## src/rtl/mem_copy_engine_if.sv

```systemverilog
// Bus bundle for the memory copy engine: the start/operand/status handshake
// toward the requester plus the single read/write memory port.
interface mem_copy_engine_if #(
    parameter int AW = 32,
    parameter int DW = 32
);
    logic          start;
    logic [AW-1:0] src_addr;
    logic [AW-1:0] dst_addr;
    logic [6:0]    len;
    logic          busy;
    logic          done;
    logic          error;
    logic [6:0]    words_done;
    logic [AW-1:0] mem_addr;
    logic [DW-1:0] mem_write_data;
    logic          mem_write;
    logic          mem_read;
    logic [DW-1:0] mem_read_data;

    // Engine side: drives memory strobes and status, consumes requests and read data.
    modport master (
        input  start, src_addr, dst_addr, len, mem_read_data,
        output busy, done, error, words_done,
        output mem_addr, mem_write_data, mem_write, mem_read
    );

    // Requester/memory side: the mirror image of the engine.
    modport slave (
        output start, src_addr, dst_addr, len, mem_read_data,
        input  busy, done, error, words_done,
        input  mem_addr, mem_write_data, mem_write, mem_read
    );
endinterface

```

## src/rtl/mem_copy_engine.sv

```systemverilog
// Block copy engine: copies len words from src to dst through one memory
// port, alternating a read cycle and a write cycle per word in ascending
// order. Range violations and zero-length requests finish without touching
// memory. Every output is decoded from registered state only.
module mem_copy_engine #(
    parameter int DEPTH = 64,
    parameter int AW    = 32,
    parameter int DW    = 32
) (
    input logic             clk,
    input logic             rst,
    mem_copy_engine_if.master bus
);

    typedef enum logic [1:0] {
        IDLE  = 2'd0,
        READ  = 2'd1,
        WRITE = 2'd2,
        DONE  = 2'd3
    } state_t;

    localparam logic [AW:0] DEPTH_EXT = (AW + 1)'(DEPTH);

    state_t        state_q, state_d;
    logic [AW-1:0] src_q, src_d;
    logic [AW-1:0] dst_q, dst_d;
    logic [6:0]    len_q, len_d;
    logic [6:0]    idx_q, idx_d;
    logic [DW-1:0] buf_q, buf_d;
    logic          err_q, err_d;

    // End addresses of both regions, one bit wider so they cannot wrap.
    logic [AW:0]   src_end;
    logic [AW:0]   dst_end;
    logic          range_bad;
    logic [6:0]    idx_inc;

    // Range check on the live request operands, only consumed in IDLE.
    always_comb begin
        src_end   = {1'b0, bus.src_addr} + {{(AW - 6){1'b0}}, bus.len};
        dst_end   = {1'b0, bus.dst_addr} + {{(AW - 6){1'b0}}, bus.len};
        range_bad = (src_end > DEPTH_EXT) || (dst_end > DEPTH_EXT);
        idx_inc   = idx_q + 7'd1;
    end

    // State and datapath registers; async reset returns everything to IDLE.
    always_ff @(posedge clk or posedge rst) begin
        if (rst) begin
            state_q <= IDLE;
            src_q   <= '0;
            dst_q   <= '0;
            len_q   <= '0;
            idx_q   <= '0;
            buf_q   <= '0;
            err_q   <= 1'b0;
        end else begin
            state_q <= state_d;
            src_q   <= src_d;
            dst_q   <= dst_d;
            len_q   <= len_d;
            idx_q   <= idx_d;
            buf_q   <= buf_d;
            err_q   <= err_d;
        end
    end

    // Next-state logic: accept in IDLE, read/write per word, one DONE cycle.
    always_comb begin
        state_d = state_q;
        src_d   = src_q;
        dst_d   = dst_q;
        len_d   = len_q;
        idx_d   = idx_q;
        buf_d   = buf_q;
        err_d   = err_q;
        unique case (state_q)
            IDLE: begin
                if (bus.start) begin
                    src_d = bus.src_addr;
                    dst_d = bus.dst_addr;
                    len_d = bus.len;
                    idx_d = '0;
                    err_d = 1'b0;
                    if (bus.len == 7'd0) begin
                        state_d = DONE;
                    end else if (range_bad) begin
                        err_d   = 1'b1;
                        state_d = DONE;
                    end else begin
                        state_d = READ;
                    end
                end
            end
            READ: begin
                buf_d   = bus.mem_read_data;
                state_d = WRITE;
            end
            WRITE: begin
                idx_d   = idx_inc;
                state_d = (idx_inc == len_q) ? DONE : READ;
            end
            DONE: begin
                err_d   = 1'b0;
                state_d = IDLE;
            end
            default: state_d = IDLE;
        endcase
    end

    // Output decode from registered state, buffer and index only.
    always_comb begin
        bus.busy           = 1'b0;
        bus.done           = 1'b0;
        bus.error          = 1'b0;
        bus.words_done     = idx_q;
        bus.mem_addr       = '0;
        bus.mem_write_data = '0;
        bus.mem_write      = 1'b0;
        bus.mem_read       = 1'b0;
        unique case (state_q)
            READ: begin
                bus.busy     = 1'b1;
                bus.mem_addr = src_q + AW'(idx_q);
                bus.mem_read = 1'b1;
            end
            WRITE: begin
                bus.busy           = 1'b1;
                bus.mem_addr       = dst_q + AW'(idx_q);
                bus.mem_write_data = buf_q;
                bus.mem_write      = 1'b1;
            end
            DONE: begin
                bus.done  = 1'b1;
                bus.error = err_q;
            end
            default: ;
        endcase
    end

endmodule

```

## src/flat_wrapper.sv

```systemverilog
// flat-port wrapper written by rule: the top's interface ports become plain ports
module mem_copy_engine_flat 
#(
    parameter int DEPTH = 64,
    parameter int AW    = 32,
    parameter int DW    = 32
)
  (clk, rst, bus_start, bus_src_addr, bus_dst_addr, bus_len, bus_mem_read_data, bus_busy, bus_done, bus_error, bus_words_done, bus_mem_addr, bus_mem_write_data, bus_mem_write, bus_mem_read);
  mem_copy_engine_if #(.AW(AW), .DW(DW)) bus_i ();
  input logic clk;
  input logic rst;
  input wire logic [$bits(bus_i.start)-1:0] bus_start;
  input wire logic [$bits(bus_i.src_addr)-1:0] bus_src_addr;
  input wire logic [$bits(bus_i.dst_addr)-1:0] bus_dst_addr;
  input wire logic [$bits(bus_i.len)-1:0] bus_len;
  input wire logic [$bits(bus_i.mem_read_data)-1:0] bus_mem_read_data;
  output wire logic [$bits(bus_i.busy)-1:0] bus_busy;
  output wire logic [$bits(bus_i.done)-1:0] bus_done;
  output wire logic [$bits(bus_i.error)-1:0] bus_error;
  output wire logic [$bits(bus_i.words_done)-1:0] bus_words_done;
  output wire logic [$bits(bus_i.mem_addr)-1:0] bus_mem_addr;
  output wire logic [$bits(bus_i.mem_write_data)-1:0] bus_mem_write_data;
  output wire logic [$bits(bus_i.mem_write)-1:0] bus_mem_write;
  output wire logic [$bits(bus_i.mem_read)-1:0] bus_mem_read;
  assign bus_i.start = bus_start;
  assign bus_i.src_addr = bus_src_addr;
  assign bus_i.dst_addr = bus_dst_addr;
  assign bus_i.len = bus_len;
  assign bus_i.mem_read_data = bus_mem_read_data;
  assign bus_busy = bus_i.busy;
  assign bus_done = bus_i.done;
  assign bus_error = bus_i.error;
  assign bus_words_done = bus_i.words_done;
  assign bus_mem_addr = bus_i.mem_addr;
  assign bus_mem_write_data = bus_i.mem_write_data;
  assign bus_mem_write = bus_i.mem_write;
  assign bus_mem_read = bus_i.mem_read;
  mem_copy_engine #(.DEPTH(DEPTH), .AW(AW), .DW(DW)) u_core (.clk(clk), .rst(rst), .bus(bus_i));
endmodule
```

## config.mk

```make
export PLATFORM = asap7
export DESIGN_NAME = mem_copy_engine_flat
export DESIGN_NICKNAME = d
export VERILOG_FILES = /design/src/rtl/mem_copy_engine_if.sv /design/src/rtl/mem_copy_engine.sv /design/src/flat_wrapper.sv
export SDC_FILE = /design/constraint.sdc
export NUM_CORES = 1
export LEC_CHECK = 0
export ABC_AREA = 1
export ABC_CLOCK_PERIOD_IN_PS = 1390
export BUFFER_PORTS_ARGS = -buffer_cell BUFx2_ASAP7_75t_R
export CAP_MARGIN = 25
export CORE_MARGIN = 1
export CORE_UTILIZATION = 60
export CORNER = TC
export DETAILED_ROUTE_END_ITERATION = 12
export PLACE_DENSITY = 0.95
export SYNTH_ARGS = -nofsm -noshare
export SYNTH_HDL_FRONTEND = slang
export SYNTH_SLANG_ARGS = --single-unit
```

## constraint.sdc

```tcl
# times in ps, capacitances in fF
create_clock -name clk -period 1390 [get_ports clk]
set_input_delay 208.5 -clock clk [delete_from_list [all_inputs] [get_ports clk]]
set_output_delay 208.5 -clock clk [all_outputs]
set_load 1 [all_outputs]
```

Word level (Yosys, flattened, before mapping)
Cells that the tools add are included.
- logic and storage cells: 46
- flip-flop bits (word level): 113
- output and inout bits: 76
- add/subtract/negate cells: 5
- eq/ne operators: 5
- reductions and logical operators: 9
- order comparisons: 2
- mux-type cells: 18
- operators with widths (cell ; number):
    $add 32x7->33 ; 2
    $gt 33x7->1 const B ; 2
    $add 32x7->32 ; 2
    $pmux 32 s2 ; 1
    $mux 32 ; 1
    $pmux 7 s2 ; 1
    $mux 1 ; 8
    $mux 2 ; 4
    $pmux 2 s4 ; 1
    $add 7x1->7 const B ; 1
    $eq 7x7->1 ; 1
    $logic_not 7->1 ; 1
    $mux 7 ; 1
    $reduce_and 2->1 ; 3
    $eq 2x2->1 const B ; 2
    $reduce_bool 2->1 ; 2
    $eq 2x1->1 const B ; 1
    $logic_not 2->1 ; 1
    $ne 2x2->1 const B ; 1
    $pmux 1 s2 ; 1
    $reduce_or 2->1 ; 1
    $logic_or 1x1->1 ; 1

Longest topological paths before layout
Gate-level depths: netlist of the first run.
- depth in word-level cells: 7
- gate-level depth with buffers: 16
- depth with buffers taken out: 15

Worst setup path after synthesis of the first run
No wires, ideal clock.
- path type: register to output
- from: register u_core.state_q[1]
- to: output port bus_mem_addr[18]
- arrival time: 405.5 ps
- buffers on the path: 1
- stages on the path, launching flop included: 16
- path slack: 776.0 ps
- cells stage by stage: DFFASRHQNx1 INVx4 BUFx12f AO21x1 OAI21x1 XOR2x1 INVx2 NAND2x2 OAI21x1 INVx1 AOI21x1 NAND3x2 NOR2x2 NAND2x2 NAND2x1 AND3x2
- word-level cells in the longest chain between the ends: 2
- RTL lines (element ; line ; text):
    start, declared ; mem_copy_engine.sv:24 ; state_t state_q, state_d;
    start signal, assigned ; mem_copy_engine.sv:57 ; state_q <= state_d;
    $eq 2x2->1 / $eq 2x1->1 (equally long branches) ; mem_copy_engine.sv:120 ; unique case (state_q)
    $pmux 32 s2 * ; mem_copy_engine.sv:120 ;
    end, declared ; flat_wrapper.sv:21 ; output wire logic [$bits(bus_i.mem_addr)-1:0] bus_mem_addr;
Mark *: on every way between the ends. The rest lies on a longest branch, timed or not.

Worst setup path in the final report of the first run
- from: register u_core.state_q[1]
- to: output port bus_mem_addr[11]
Same word-level chain as after synthesis.

==> summary.md, run 1 <==
| Metric | Value |
|---|---|
| Initial Util | `61.0%` |
| Internal power | `0.404 mW` |
| Crit path required time | `1182 ps` |
| Root Buffer Master | `BUFx4` |
| Number of hold buffers added after CTS | `0` |
| Slew Limit Fails | `0` |
| WL final | `3280 um` |
| Syn-to-layout area delta | `16.3%` |
| CP Launch Type | `flip-flop` |
| Hold/Removal Path Class | `reg -> reg` |
| Via-per-instance ratio | `7.23` |
| DRC Markers | `0` |
| GRT overflow | `0` |
| Clk slew on worst S/H paths | `14 ps` |
| Finished Core Util | `70.9%` |
| Worst vdd ir | `2.13 mV` |
| Clock share of power | `15.6%` |
| Status | `completed` |
| RD Place Congestion | `0.607` |
| Worst skew pair latency | `86 ps` |
| Pin count of the biggest net entering global routing | `118` |
| Post-DP HPWL | `2630 um` |
| Placeable Area | `230 um^2` |
| H-tree levels | `4` |
| DR vias | `11000` |
| Leakage | `111 nW` |
| CP Class | `reg -> out` |
| Final Cycle Share | `68.6%` |
| Yosys warning count | `1` |
| Slowest cell on crit path | `NOR2x1` |
| Worst-case clock buffer depth | `2` |
| Post-route ant nets | `0` |
| First-pass DRT Iterations | `4` |
| Ys flop type | `DFFASRHQNx1` |
| Cells along the critical path | `INVx4 > NAND2x2 > BUFx3 > INVx1 > NOR2x1 > INVx1 > OA211x2 > BUFx2` |
| Clock Skew | `6.75 ps` |
| Most used cell, CP | `INVx1` |
| CTS buffer count | `17` |
| CTS sink count | `113` |
| Number of global-route vias before repair | `10000` |
| Crit path time final | `953 ps` |
| Placed inst area | `158 um^2` |
| Total power draw | `0.704 mW` |
| Sw Pwr | `0.300 mW` |
| # resized after CTS | `0` |
| Design area | `163 um^2` |
| TritonCTS clock tree | `done` |
| Post-synth cell types | `40` |
| DRT iter0 DRCs | `411` |
| Layout cell share with drive strength beyond 1 | `27.3%` |
| Unrepaired setup endpoints after global routing | `false` |
| CP endpoint kind | `output port` |
| PwrDens | `4310 nW/um^2` |
| # IOs | `182` |
| Core Rows | `56` |
| Sequential area share after synthesis | `30.5%` |
| Nets@finish | `1503` |
| IO Port Bufs | `181` |
| Chip width | `17.3 um` |
| F_max | `1050 MHz` |
| Post-Synthesis Cell Area | `140 um^2` |
| Actual slew at the worst max-slew pin | `246 ps` |
| Critical path peak fanout | `43` |
| Final hold vios | `0` |
| Sequential fraction of design power | `29.2%` |
| Global-route usage over all layers | `13.3%` |
| Slew Limit Headroom | `23.2%` |
| WHS | `70.3 ps` |
| DR WL/cell | `2.15 um` |
| Max-Cap Viols | `0` |
| Die H | `17.3 um` |
| Worst EP arrival | `745 ps` |
| Fin Setup TNS | `0 ps` |
| Die area | `299 um^2` |
| Post-Synthesis Cells | `1132` |
| Seq cells post-synth | `113` |
| ANT cells | `0` |
| Comb pwr share | `55.2%` |
| Post-CTS Setup Inserts | `0` |
| Post-synth ARST share | `100%` |
| Max stage delay on crit path | `104 ps` |
| Global-route wire length before repair | `5110 um` |
| Switch share | `42.6%` |
| Final setup fails | `0` |
| Avg Inst Size Synth | `0.124 um^2` |
-- Yosys cell counts, types with 8 or more instances --
cell type,n,area [um^2]
AND2x2,44,3.85
AND3x1,51,4.46
AND4x1,12,1.22
AO21x1,151,13.2
AOI21x1,52,6.07
BUFx2,49,3.57
DFFASRHQNx1,113,42.8
INVx1,96,4.20
NAND2x1,82,7.17
NAND2x2,8,1.17
NAND3x1,24,3.85
NOR2x1,241,21.1
NOR3x1,11,1.76
OA21x2,26,2.65
OAI21x1,48,5.60
OR3x1,16,1.40
XNOR2x2,25,4.01
XOR2x2,43,6.90
-- cell usage in the layout (no fill, tap or decap), drive strengths merged, types with 48 or more instances in the layout --
master / synthesis / final
NOR2: 246 / 246
BUF: 53 / 208
AO21: 151 / 151
DFFASRHQN: 113 / 113
TIEHI: 1 / 113
INV: 101 / 111
NAND2: 90 / 90
AOI21: 52 / 52
AND3: 52 / 52
OAI21: 48 / 48
-- metrics by stage --
step	instances	worst slack [ps]
4_1_cts	1521	450
3_3_place_gp	1489	555
6_report	1521	437
3_5_place_dp	1489	545
2_1_floorplan	1244	776
5_1_grt	1521	412
-- metal layers --
metal | up-vias | routed length [um] | track usage (%)
M7 | - | 0 | 0
M6 | 0 | 0 | 0
M5 | 2 | 88 | 2.94
M4 | 89 | 595 | 4.62
M3 | 1046 | 1580 | 26.2
M2 | 5761 | 1010 | 31.2
M1 | 4097 | - | -
-- critical path, delay by kind of cell (launching register included) --
family                 cells  cell delay (ps)
AOI/OAI and AO/OA          1               77
buffers and inverters      5              291
DFF                        1               88
and+or+nand+nor            2              170
-- cells by family (layout without fill, tap and decap cells) --
logic type,Yosys count,after routing,synth area share (%)
simple gates,505,505,34.4
compound gates,286,286,20.5
buf+inv,154,319,6.19
flops,113,113,30.5
xor+xnor,72,72,8.26
fa+ha+maj,1,1,0.145
other cells,1,113,0.0311
-- registers in the layout (all words and copies together), names as in the netlist --
signal                 cells
u_core.bus.words_done      7
u_core.err_q               1
u_core.state_q             2
u_core.src_q              32
u_core.buf_q              32
u_core.len_q               7
u_core.dst_q              32
-- power groups by stage --
stage / clock network, mW / logic (mW) / registers [mW]
6_report: 0.110 / 0.389 / 0.206
5_1_grt: 0.114 / 0.405 / 0.207
4_1_cts: 0.110 / 0.386 / 0.204
3_5_place_dp: 0 / 0.385 / 0.206
3_3_place_gp: 0 / 0.378 / 0.205
2_1_floorplan: 0 / 0.321 / 0.198
-- final timing paths --
kind	depth (start not counted)	start	to	slack [ps]
setup / recovery	8	u_core.state_q[1]$_DFFE_PP0P_	bus_mem_addr[11]	437
hold / removal	1	u_core.bus.words_done[4]$_DFFE_PP0P_	u_core.bus.words_done[4]$_DFFE_PP0P_	70
setup reg to reg	11	u_core.state_q[1]$_DFFE_PP0P_	u_core.state_q[1]$_DFFE_PP0P_	880
hold reg to reg	1	u_core.bus.words_done[4]$_DFFE_PP0P_	u_core.bus.words_done[4]$_DFFE_PP0P_	70
max in group asynchronous	3	rst	u_core.src_q[4]$_DFFE_PP0P_	1085
min in group asynchronous	2	rst	u_core.buf_q[23]$_DFFE_PP0P_	145
-- area by class of cell --
class,instances,area [um^2]
clock buffer,22,4.23
clock inverter,10,0.889
fill,1051,67.0
inverter,101,4.56
multi-input combinational,864,88.9
sequential,113,42.8
tap,112,3.27
tie,113,4.94
timing repair buffer,186,13.7
No activity file was read; power rests on OpenSTA's default activity.
==> inputs of run 2 (changes only) <==
Settings changed: ABC_AREA 1 to 0, ABC_CLOCK_PERIOD_IN_PS 1390 to 928, CORE_UTILIZATION 60 to 58.
Clock period 1390 ps to 928 ps, I/O delays scaled along.
==> run 2 against run 1 <==
  * Flip-flop and latch count unchanged
  * Largest power group unchanged
  * Clock skew decreased by 2.2 ps
  * Utilization decreased by 1.1 points
  * Power increased by 64%
  * Non-clock buffer count increased by 2
  * Sequential share of layout area increased by 2.2 points
==> summary.md, run 2 <==
| Metric | Value |
|---|---|
| IO Port Bufs | `181 (unchanged)` |
| Post-Synthesis Cells | `964 (was 1132)` |
| Hold depth | `2 (was 1)` |
| CP Class | `reg -> out (unchanged)` |
| F_max | `1350 MHz` |
| Hold Path Sink | `u_core.src_q[28]$_DFFE_PP0P_ (was u_core.bus.words_done[4]$_DFFE_PP0P_)` |
| Worst-case clock buffer depth | `2 (unchanged)` |
| Placeable Area | `216 um^2 (was 230 um^2)` |
| Layout cell share with drive strength beyond 1 | `40.6% (was 27.3%)` |
| Post-CTS Setup Inserts | `0 (unchanged)` |
| Final worst setup slack | `186 ps (was 437 ps)` |
| Status | `completed (unchanged)` |
| Commonest non-fill, non-tap cell in the layout | `BUFx2 (was NOR2x1)` |
| Sequential area share after synthesis | `33.5% (was 30.5%)` |
| GRT overflow | `0 (unchanged)` |
| CTS sink count | `113 (unchanged)` |
| Synth area leader | `DFFASRHQNx1 (unchanged)` |
| DRC Markers | `0 (unchanged)` |
| Top cells by count, synth | `NAND2x1 (135), OA21x2 (121), DFFASRHQNx1 (113) (was NOR2x1 (241), AO21x1 (151), DFFASRHQNx1 (113))` |
| Chip width | `16.9 um (was 17.3 um)` |
| Post-synth ARST share | `100% (unchanged)` |
| DR WL/cell | `2.26 um (was 2.15 um)` |
| Routed wl M3 | `1430 um (was 1580 um)` |
| CTS buffer count | `17 (unchanged)` |
| H-tree levels | `4 (unchanged)` |
| Hold/Removal Path Class | `reg -> reg (unchanged)` |
| Worst EP arrival | `603 ps (was 745 ps)` |
| Number of global-route vias before repair | `9240 (was 10000)` |
| DRT iter0 DRCs | `249 (was 411)` |
| Crit path time final | `742 ps` |
| RD Place Congestion | `0.579 (was 0.607)` |
| Area of the multi-input gates | `78.4 um^2 (was 88.9 um^2)` |
| WL final | `3050 um (was 3280 um)` |
| Number of hold buffers added after CTS | `0 (unchanged)` |
| Avg Inst Size Synth | `0.133 um^2 (was 0.124 um^2)` |
| Die H | `16.9 um (was 17.3 um)` |
| Pre-CTS setup slack | `280 ps (was 545 ps)` |
| CP Launch Type | `flip-flop (unchanged)` |
| First-pass DRT Iterations | `4 (unchanged)` |
| Post-route ant nets | `0 (unchanged)` |
| Max-Cap Viols | `0 (unchanged)` |
| Register area | `42.8 um^2 (unchanged)` |
| Final Cycle Share | `80.0%` |
| Clock Skew | `4.56 ps (was 6.75 ps)` |
| TritonCTS clock tree | `done (unchanged)` |
| Post-synth cell types | `45 (was 40)` |
| Routed wl M4 | `502 um (was 595 um)` |
| Global-route wire length before repair | `4710 um (was 5110 um)` |
| Global-route usage over all layers | `12.8% (was 13.3%)` |
| R2R depth | `6 (was 11)` |
| Crit path required time | `789 ps (was 1182 ps)` |
| Pin count of the biggest net entering global routing | `144 (was 118)` |
| # IOs | `182 (unchanged)` |
| Critical path peak fanout | `35 (was 43)` |
| Syn-to-layout area delta | `17.7% (was 16.3%)` |
| Most frequent cells in the layout | `BUFx2 (184), NAND2x1 (135), OA21x2 (121) (was NOR2x1 (241), BUFx2 (182), AO21x1 (151))` |
| PwrDens | `7670 nW/um^2 (was 4310 nW/um^2)` |
| Actual slew at the worst max-slew pin | `313 ps (was 246 ps)` |
| Synth top area share | `33.5% (was 30.5%)` |
| Via-per-instance ratio | `7.69 (was 7.23)` |
| Final setup fails | `0 (unchanged)` |
| Ys flop type | `DFFASRHQNx1 (unchanged)` |
| R2R Path Start | `u_core.state_q[0]$_DFFE_PP0P_ (was u_core.state_q[1]$_DFFE_PP0P_)` |
| Leakage | `107 nW (was 111 nW)` |
| Total power draw | `1.15 mW (was 0.704 mW)` |
| Max stage delay on crit path | `63 ps (was 104 ps)` |
| Slew Limit Headroom | `2.12% (was 23.2%)` |
| Clk slew on worst S/H paths | `14 ps (about the same)` |
| Finished Core Util | `69.8% (was 70.9%)` |
| Top Registers | `u_core.buf_q x32, u_core.dst_q x32, u_core.src_q x32 (unchanged)` |
| Slew Limit Fails | `0 (unchanged)` |
| Yosys warning count | `1 (unchanged)` |
| Largest cells by area after synthesis | `DFFASRHQNx1 (33%), OA21x2 (9.7%), NAND2x1 (9.2%) (was DFFASRHQNx1 (31%), NOR2x1 (15%), AO21x1 (9.4%))` |
| Post-Synthesis Cell Area | `128 um^2 (was 140 um^2)` |
| HP Start | `u_core.src_q[28]$_DFFE_PP0P_ (was u_core.bus.words_done[4]$_DFFE_PP0P_)` |
| Worst vdd ir | `3.16 mV (was 2.13 mV)` |
| Seq cells post-synth | `113 (unchanged)` |
| Worst r2r dst | `u_core.src_q[27]$_DFFE_PP0P_ (was u_core.state_q[1]$_DFFE_PP0P_)` |
| Unrepaired setup endpoints after global routing | `false (unchanged)` |
| Core Rows | `54 (was 56)` |
| Die area | `284 um^2 (was 299 um^2)` |
| DR vias | `10400 (was 11000)` |
| Post-DP HPWL | `2340 um (was 2630 um)` |
| Reg-to-reg slack, setup | `546 ps (was 880 ps)` |
| M2 Wirelength | `997 um (was 1010 um)` |
| Root Buffer Master | `BUFx4 (unchanged)` |
| Initial Util | `59.3% (was 61.0%)` |
| Worst skew pair latency | `84 ps (was 86 ps)` |
| Fin Setup TNS | `0 ps (unchanged)` |
| Fillers | `1017 (was 1051)` |
| # resized after CTS | `0 (unchanged)` |
| CP endpoint kind | `output port (unchanged)` |
| ANT cells | `0 (unchanged)` |
| Slowest cell on crit path | `INVx1 (was NOR2x1)` |
| Most frequent cell after synthesis | `NAND2x1 (was NOR2x1)` |
| Nets@finish | `1333 (was 1503)` |
| Final hold vios | `0 (unchanged)` |
| Cells along the critical path | `BUFx3 > NAND2x1 > INVx1 > NAND2x1 > AND4x1 > AND5x1 > OA21x2 > AND3x1 > AND4x1 > XNOR2x2 > AND2x2 > BUFx2 (was INVx4 > NAND2x2 > BUFx3 > INVx1 > NOR2x1 > INVx1 > OA211x2 > BUFx2)` |
## run 2: cell count changes in the layout (fill, tap and decap cells not counted), sizes merged, moves of 15 or more
cell and delta:
OA21 +95, AND3 +25, NOR2 -197, AND4 +21
INV -56, OAI21 -30, AND5 +15, NAND2 +45
AOI21 -31, NAND3 -20, AO21 -105
## run 2: layout make-up
| cell class | instances | share of cell area (%) |
|---|---|---|
| multi-input combinational | 745 | 52.1 |
| inverter | 48 | 1.43 |
| sequential | 113 | 28.4 |
| tie | 113 | 3.28 |
| clock inverter | 7 | 0.387 |
| timing repair buffer | 188 | 9.40 |
| clock buffer | 24 | 2.90 |
| tap | 108 | 2.09 |
## run 2: logic make-up (layout without fill, tap and decap cells)
logic type,count (synthesis),after routing,synth area share [%]
flip-flops,113,113,33.5
adder cells (fa/ha/maj),8,8,0.889
XOR/XNOR,75,75,9.40
buffers and inverters,105,267,5.21
AND/OR/NAND/NOR,415,415,29.8
AO/OA/AOI/OAI,247,247,21.2
other,1,113,0.0342
## run 2: worst max-delay path by stage
stage | startpoint | endpoint | slack [ps] | cells past startpoint
floorplan | u_core.state_q[0]$_DFFE_PP0P_ | bus_mem_addr[31] | 374 | 12
global placement | u_core.state_q[0]$_DFFE_PP0P_ | bus_mem_addr[31] | 292 | 12
detailed placement | u_core.state_q[0]$_DFFE_PP0P_ | bus_mem_addr[31] | 280 | 12
CTS | u_core.state_q[0]$_DFFE_PP0P_ | bus_mem_addr[31] | 190 | 12
global route | u_core.state_q[0]$_DFFE_PP0P_ | bus_mem_addr[31] | 166 | 12
finish | u_core.state_q[0]$_DFFE_PP0P_ | bus_mem_addr[31] | 186 | 12
## run 2: power by group
group | leakage, nW | switching [mW] | internal, mW
Sequential | 21.1 | 0.0714 | 0.250
Clock | 7.06 | 0.0621 | 0.0985
Combinational | 79.1 | 0.314 | 0.359
## run 2: worst max-delay path: cells and delay by family (launching register included)
| family | cells | cell delay [ps] |
|---|---|---|
| AO/OA/AOI/OAI | 1 | 33 |
| buffers and inverters | 3 | 134 |
| flip-flops | 1 | 57 |
| XOR/XNOR | 1 | 36 |
| AND/OR/NAND/NOR | 7 | 253 |
## run 2: per-layer routing
layer / vias up / track usage (%) / part of all wire (%)
M2: 5495 / 30.6 / 33
M5: 2 / 3.77 / 3.7
M4: 117 / 4.77 / 16
M6: 0 / 0 / 0.033
M7: - / 0 / 0
M3: 971 / 24.1 / 47
M1: 3768 / - / -
## run 2: metrics by stage
stage | hold WS (ps) | std cells | area, um^2
after floorplan | 68.1 | 1076 | 133
after global placement | 70.0 | 1314 | 145
after detailed placement | 70.7 | 1314 | 145
after CTS | 70.5 | 1345 | 150
after global routing | 72.6 | 1346 | 151
final | 70.7 | 1346 | 151
==> inputs of run 3 (changes only) <==
Settings changed: ABC_AREA 0 to 1, ABC_CLOCK_PERIOD_IN_PS 928 to 760, PLACE_DENSITY 0.95 to 0.94.
Clock period 928 ps to 760 ps, I/O delays scaled along.
==> run 3 against run 2 <==
  * Sequential power is 17% higher
  * Final area increased by 8.5%
  * Routed wire length grew 6.0%
  * Combinational power rose by 5.2%
  * Utilization decreased by 1.3 points
  * Critical endpoint is now bus_mem_addr[11]
  * Highest routed layer unchanged
==> summary.md, run 3 (synthesis gave the netlist of run 1 again) <==
| Metric | Value |
|---|---|
| Status | `completed (unchanged)` |
| CP endpoint kind | `output port (unchanged)` |
| Unrepaired setup endpoints after global routing | `false (unchanged)` |
| Comb pwr share | `55.6% (was 58.3%)` |
| Pin count of the biggest net entering global routing | `121 (was 144)` |
| # IOs | `182 (unchanged)` |
| Hold/Removal Path Class | `in -> reg (was reg -> reg)` |
| Placed cells | `1492 (was 1314)` |
| Pre-CTS setup slack | `92.9 ps (was 280 ps)` |
| CTS buffer count | `17 (unchanged)` |
| Final worst setup slack | `32.2 ps (was 186 ps)` |
| Most frequent cells in the layout | `NOR2x1 (241), BUFx2 (181), AO21x1 (151) (was BUFx2 (184), NAND2x1 (135), OA21x2 (121))` |
| Top Registers | `u_core.buf_q x32, u_core.dst_q x32, u_core.src_q x32 (unchanged)` |
| Fin Setup TNS | `0 ps (unchanged)` |
| Post-route ant nets | `0 (unchanged)` |
| IO Port Bufs | `181 (unchanged)` |
| Number of global-route vias before repair | `9926 (was 9240)` |
| Worst vdd ir | `5.70 mV (was 3.16 mV)` |
| Leakage | `111 nW (was 107 nW)` |
| Final Cycle Share | `95.8%` |
| Slew Limit Headroom | `34.1% (was 2.12%)` |
| Max stage delay on crit path | `85 ps (was 63 ps)` |
| Final setup fails | `0 (unchanged)` |
| Worst skew pair latency | `84 ps (about the same)` |
| Syn-to-layout area delta | `16.3% (was 17.7%)` |
| Slew Limit Fails | `0 (unchanged)` |
| TritonCTS clock tree | `done (unchanged)` |
| RD Place Congestion | `0.588 (was 0.579)` |
| Crit path time final | `728 ps` |
| Commonest non-fill, non-tap cell in the layout | `NOR2x1 (was BUFx2)` |
| Actual slew at the worst max-slew pin | `211 ps (was 313 ps)` |
| Layout cell share with drive strength beyond 1 | `27.3% (was 40.6%)` |
| Die area | `308 um^2 (was 284 um^2)` |
| Internal power | `0.729 mW (was 0.707 mW)` |
| Finished Core Util | `68.5% (was 69.8%)` |
| Die H | `17.6 um (was 16.9 um)` |
| Initial Util | `58.9% (was 59.3%)` |
| CTS sink count | `113 (unchanged)` |
| DR vias | `10900 (was 10400)` |
| Clock Skew | `4.79 ps (was 4.56 ps)` |
| DRC Markers | `0 (unchanged)` |
| Number of hold buffers added after CTS | `0 (unchanged)` |
| Most used cell, CP | `INVx1` |
| First-pass DRT Iterations | `6 (was 4)` |
| Clk slew on worst S/H paths | `15 ps (was 14 ps)` |
| Switch share | `42.7% (was 38.7%)` |
| DRT iter0 DRCs | `377 (was 249)` |
| Total power draw | `1.27 mW (was 1.15 mW)` |
| Final hold vios | `0 (unchanged)` |
| Worst-case clock buffer depth | `2 (unchanged)` |
| GRT overflow | `0 (unchanged)` |
| Global-route wire length before repair | `4980 um (was 4710 um)` |
| Core Rows | `57 (was 54)` |
| Post-DP HPWL | `2630 um (was 2340 um)` |
| Via-per-instance ratio | `7.14 (was 7.69)` |
| DR WL/cell | `2.12 um (was 2.26 um)` |
| PwrDens | `7800 nW/um^2 (was 7670 nW/um^2)` |
| Sequential fraction of design power | `29.4% (was 27.8%)` |
| CP Class | `reg -> out (unchanged)` |
| Slowest cell on crit path | `DFFASRHQNx1 (was INVx1)` |
| Chip width | `17.6 um (was 16.9 um)` |
| Root Buffer Master | `BUFx4 (unchanged)` |
| H-tree levels | `4 (unchanged)` |
| Cell Count, Final, Fillers Out | `1525 (was 1346)` |
| Placeable Area | `239 um^2 (was 216 um^2)` |
| Clock share of power | `15.1% (was 13.9%)` |
| Sw Pwr | `0.544 mW (was 0.447 mW)` |
| Design area | `163 um^2 (was 151 um^2)` |
| WHS | `50.4 ps (was 70.7 ps)` |
| ANT cells | `0 (unchanged)` |
| Global-route usage over all layers | `12.7% (was 12.8%)` |
| Max-Cap Viols | `0 (unchanged)` |
| Nets@finish | `1505 (was 1333)` |
| Crit path required time | `646 ps (was 789 ps)` |
| Worst EP arrival | `614 ps (was 603 ps)` |
| Placed inst area | `158 um^2 (was 145 um^2)` |
| Cells along the critical path | `INVx4 > NAND2x2 > BUFx4 > INVx1 > NOR2x1 > BUFx3 > INVx1 > OA211x2 > BUFx2 (was BUFx3 > NAND2x1 > INVx1 > NAND2x1 > AND4x1 > AND5x1 > OA21x2 > AND3x1 > AND4x1 > XNOR2x2 > AND2x2 > BUFx2)` |
| WL final | `3230 um (was 3050 um)` |
| Critical path peak fanout | `39 (was 35)` |
| F_max | `1370 MHz` |
| CP Launch Type | `flip-flop (unchanged)` |
==> run 3: power groups by stage <==
stage          logic (mW)  clock network [mW]  registers [mW]
2_1_floorplan       0.588                   0           0.362
6_report            0.708               0.192           0.374
3_5_place_dp        0.700                   0           0.375
3_3_place_gp        0.688                   0           0.373
5_1_grt             0.738               0.198           0.377
4_1_cts             0.703               0.192           0.372
==> run 3: path summary, 6_finish.rpt <==
kind / start / end / slack (ps) / cells past startpoint
hold / removal: bus_mem_read_data[1] / u_core.buf_q[1]$_DFFE_PP0P_ / 50 / 2
setup reg to reg: u_core.state_q[0]$_DFFE_PP0P_ / u_core.src_q[26]$_DFFE_PP0P_ / 282 / 6
max in group asynchronous: rst / u_core.src_q[0]$_DFFE_PP0P_ / 549 / 3
min in group asynchronous: rst / u_core.buf_q[24]$_DFFE_PP0P_ / 54 / 2
setup / recovery: u_core.state_q[1]$_DFFE_PP0P_ / bus_mem_addr[11] / 32 / 9
hold reg to reg: u_core.bus.words_done[3]$_DFFE_PP0P_ / u_core.bus.words_done[3]$_DFFE_PP0P_ / 70 / 1
==> run 3: what timing repair did <==
| item | CTS | global route |
|---|---|---|
| setup buffers | 0 | 0 |
| setup endpoints to repair | 0 | 9 |
| gates resized for setup | 0 | 1 |
==> run 3: cell type report <==
class | count | area, um^2
multi-input combinational | 865 | 88.9
clock inverter | 12 | 1.01
sequential | 113 | 42.8
tap | 114 | 3.32
fill | 1147 | 75.2
clock buffer | 20 | 3.89
inverter | 101 | 4.56
tie | 113 | 4.94
timing repair buffer | 187 | 13.9
==> run 3: worst max-delay path: cells and delay by family, from the launching register on <==
kind | cells | cell delay, ps
buf+inv | 6 | 287
compound gates | 1 | 63
simple gates | 2 | 77
flops | 1 | 85
==> run 3: metal layers <==
metal | wire length, um | share of wire [%] | global-route usage [%]
M3 | 1540 | 48 | 25.1
M5 | 84 | 2.6 | 2.89
M7 | 0 | 0 | 0
M6 | 4 | 0.12 | 0
M4 | 575 | 18 | 3.87
M2 | 1030 | 32 | 30.5
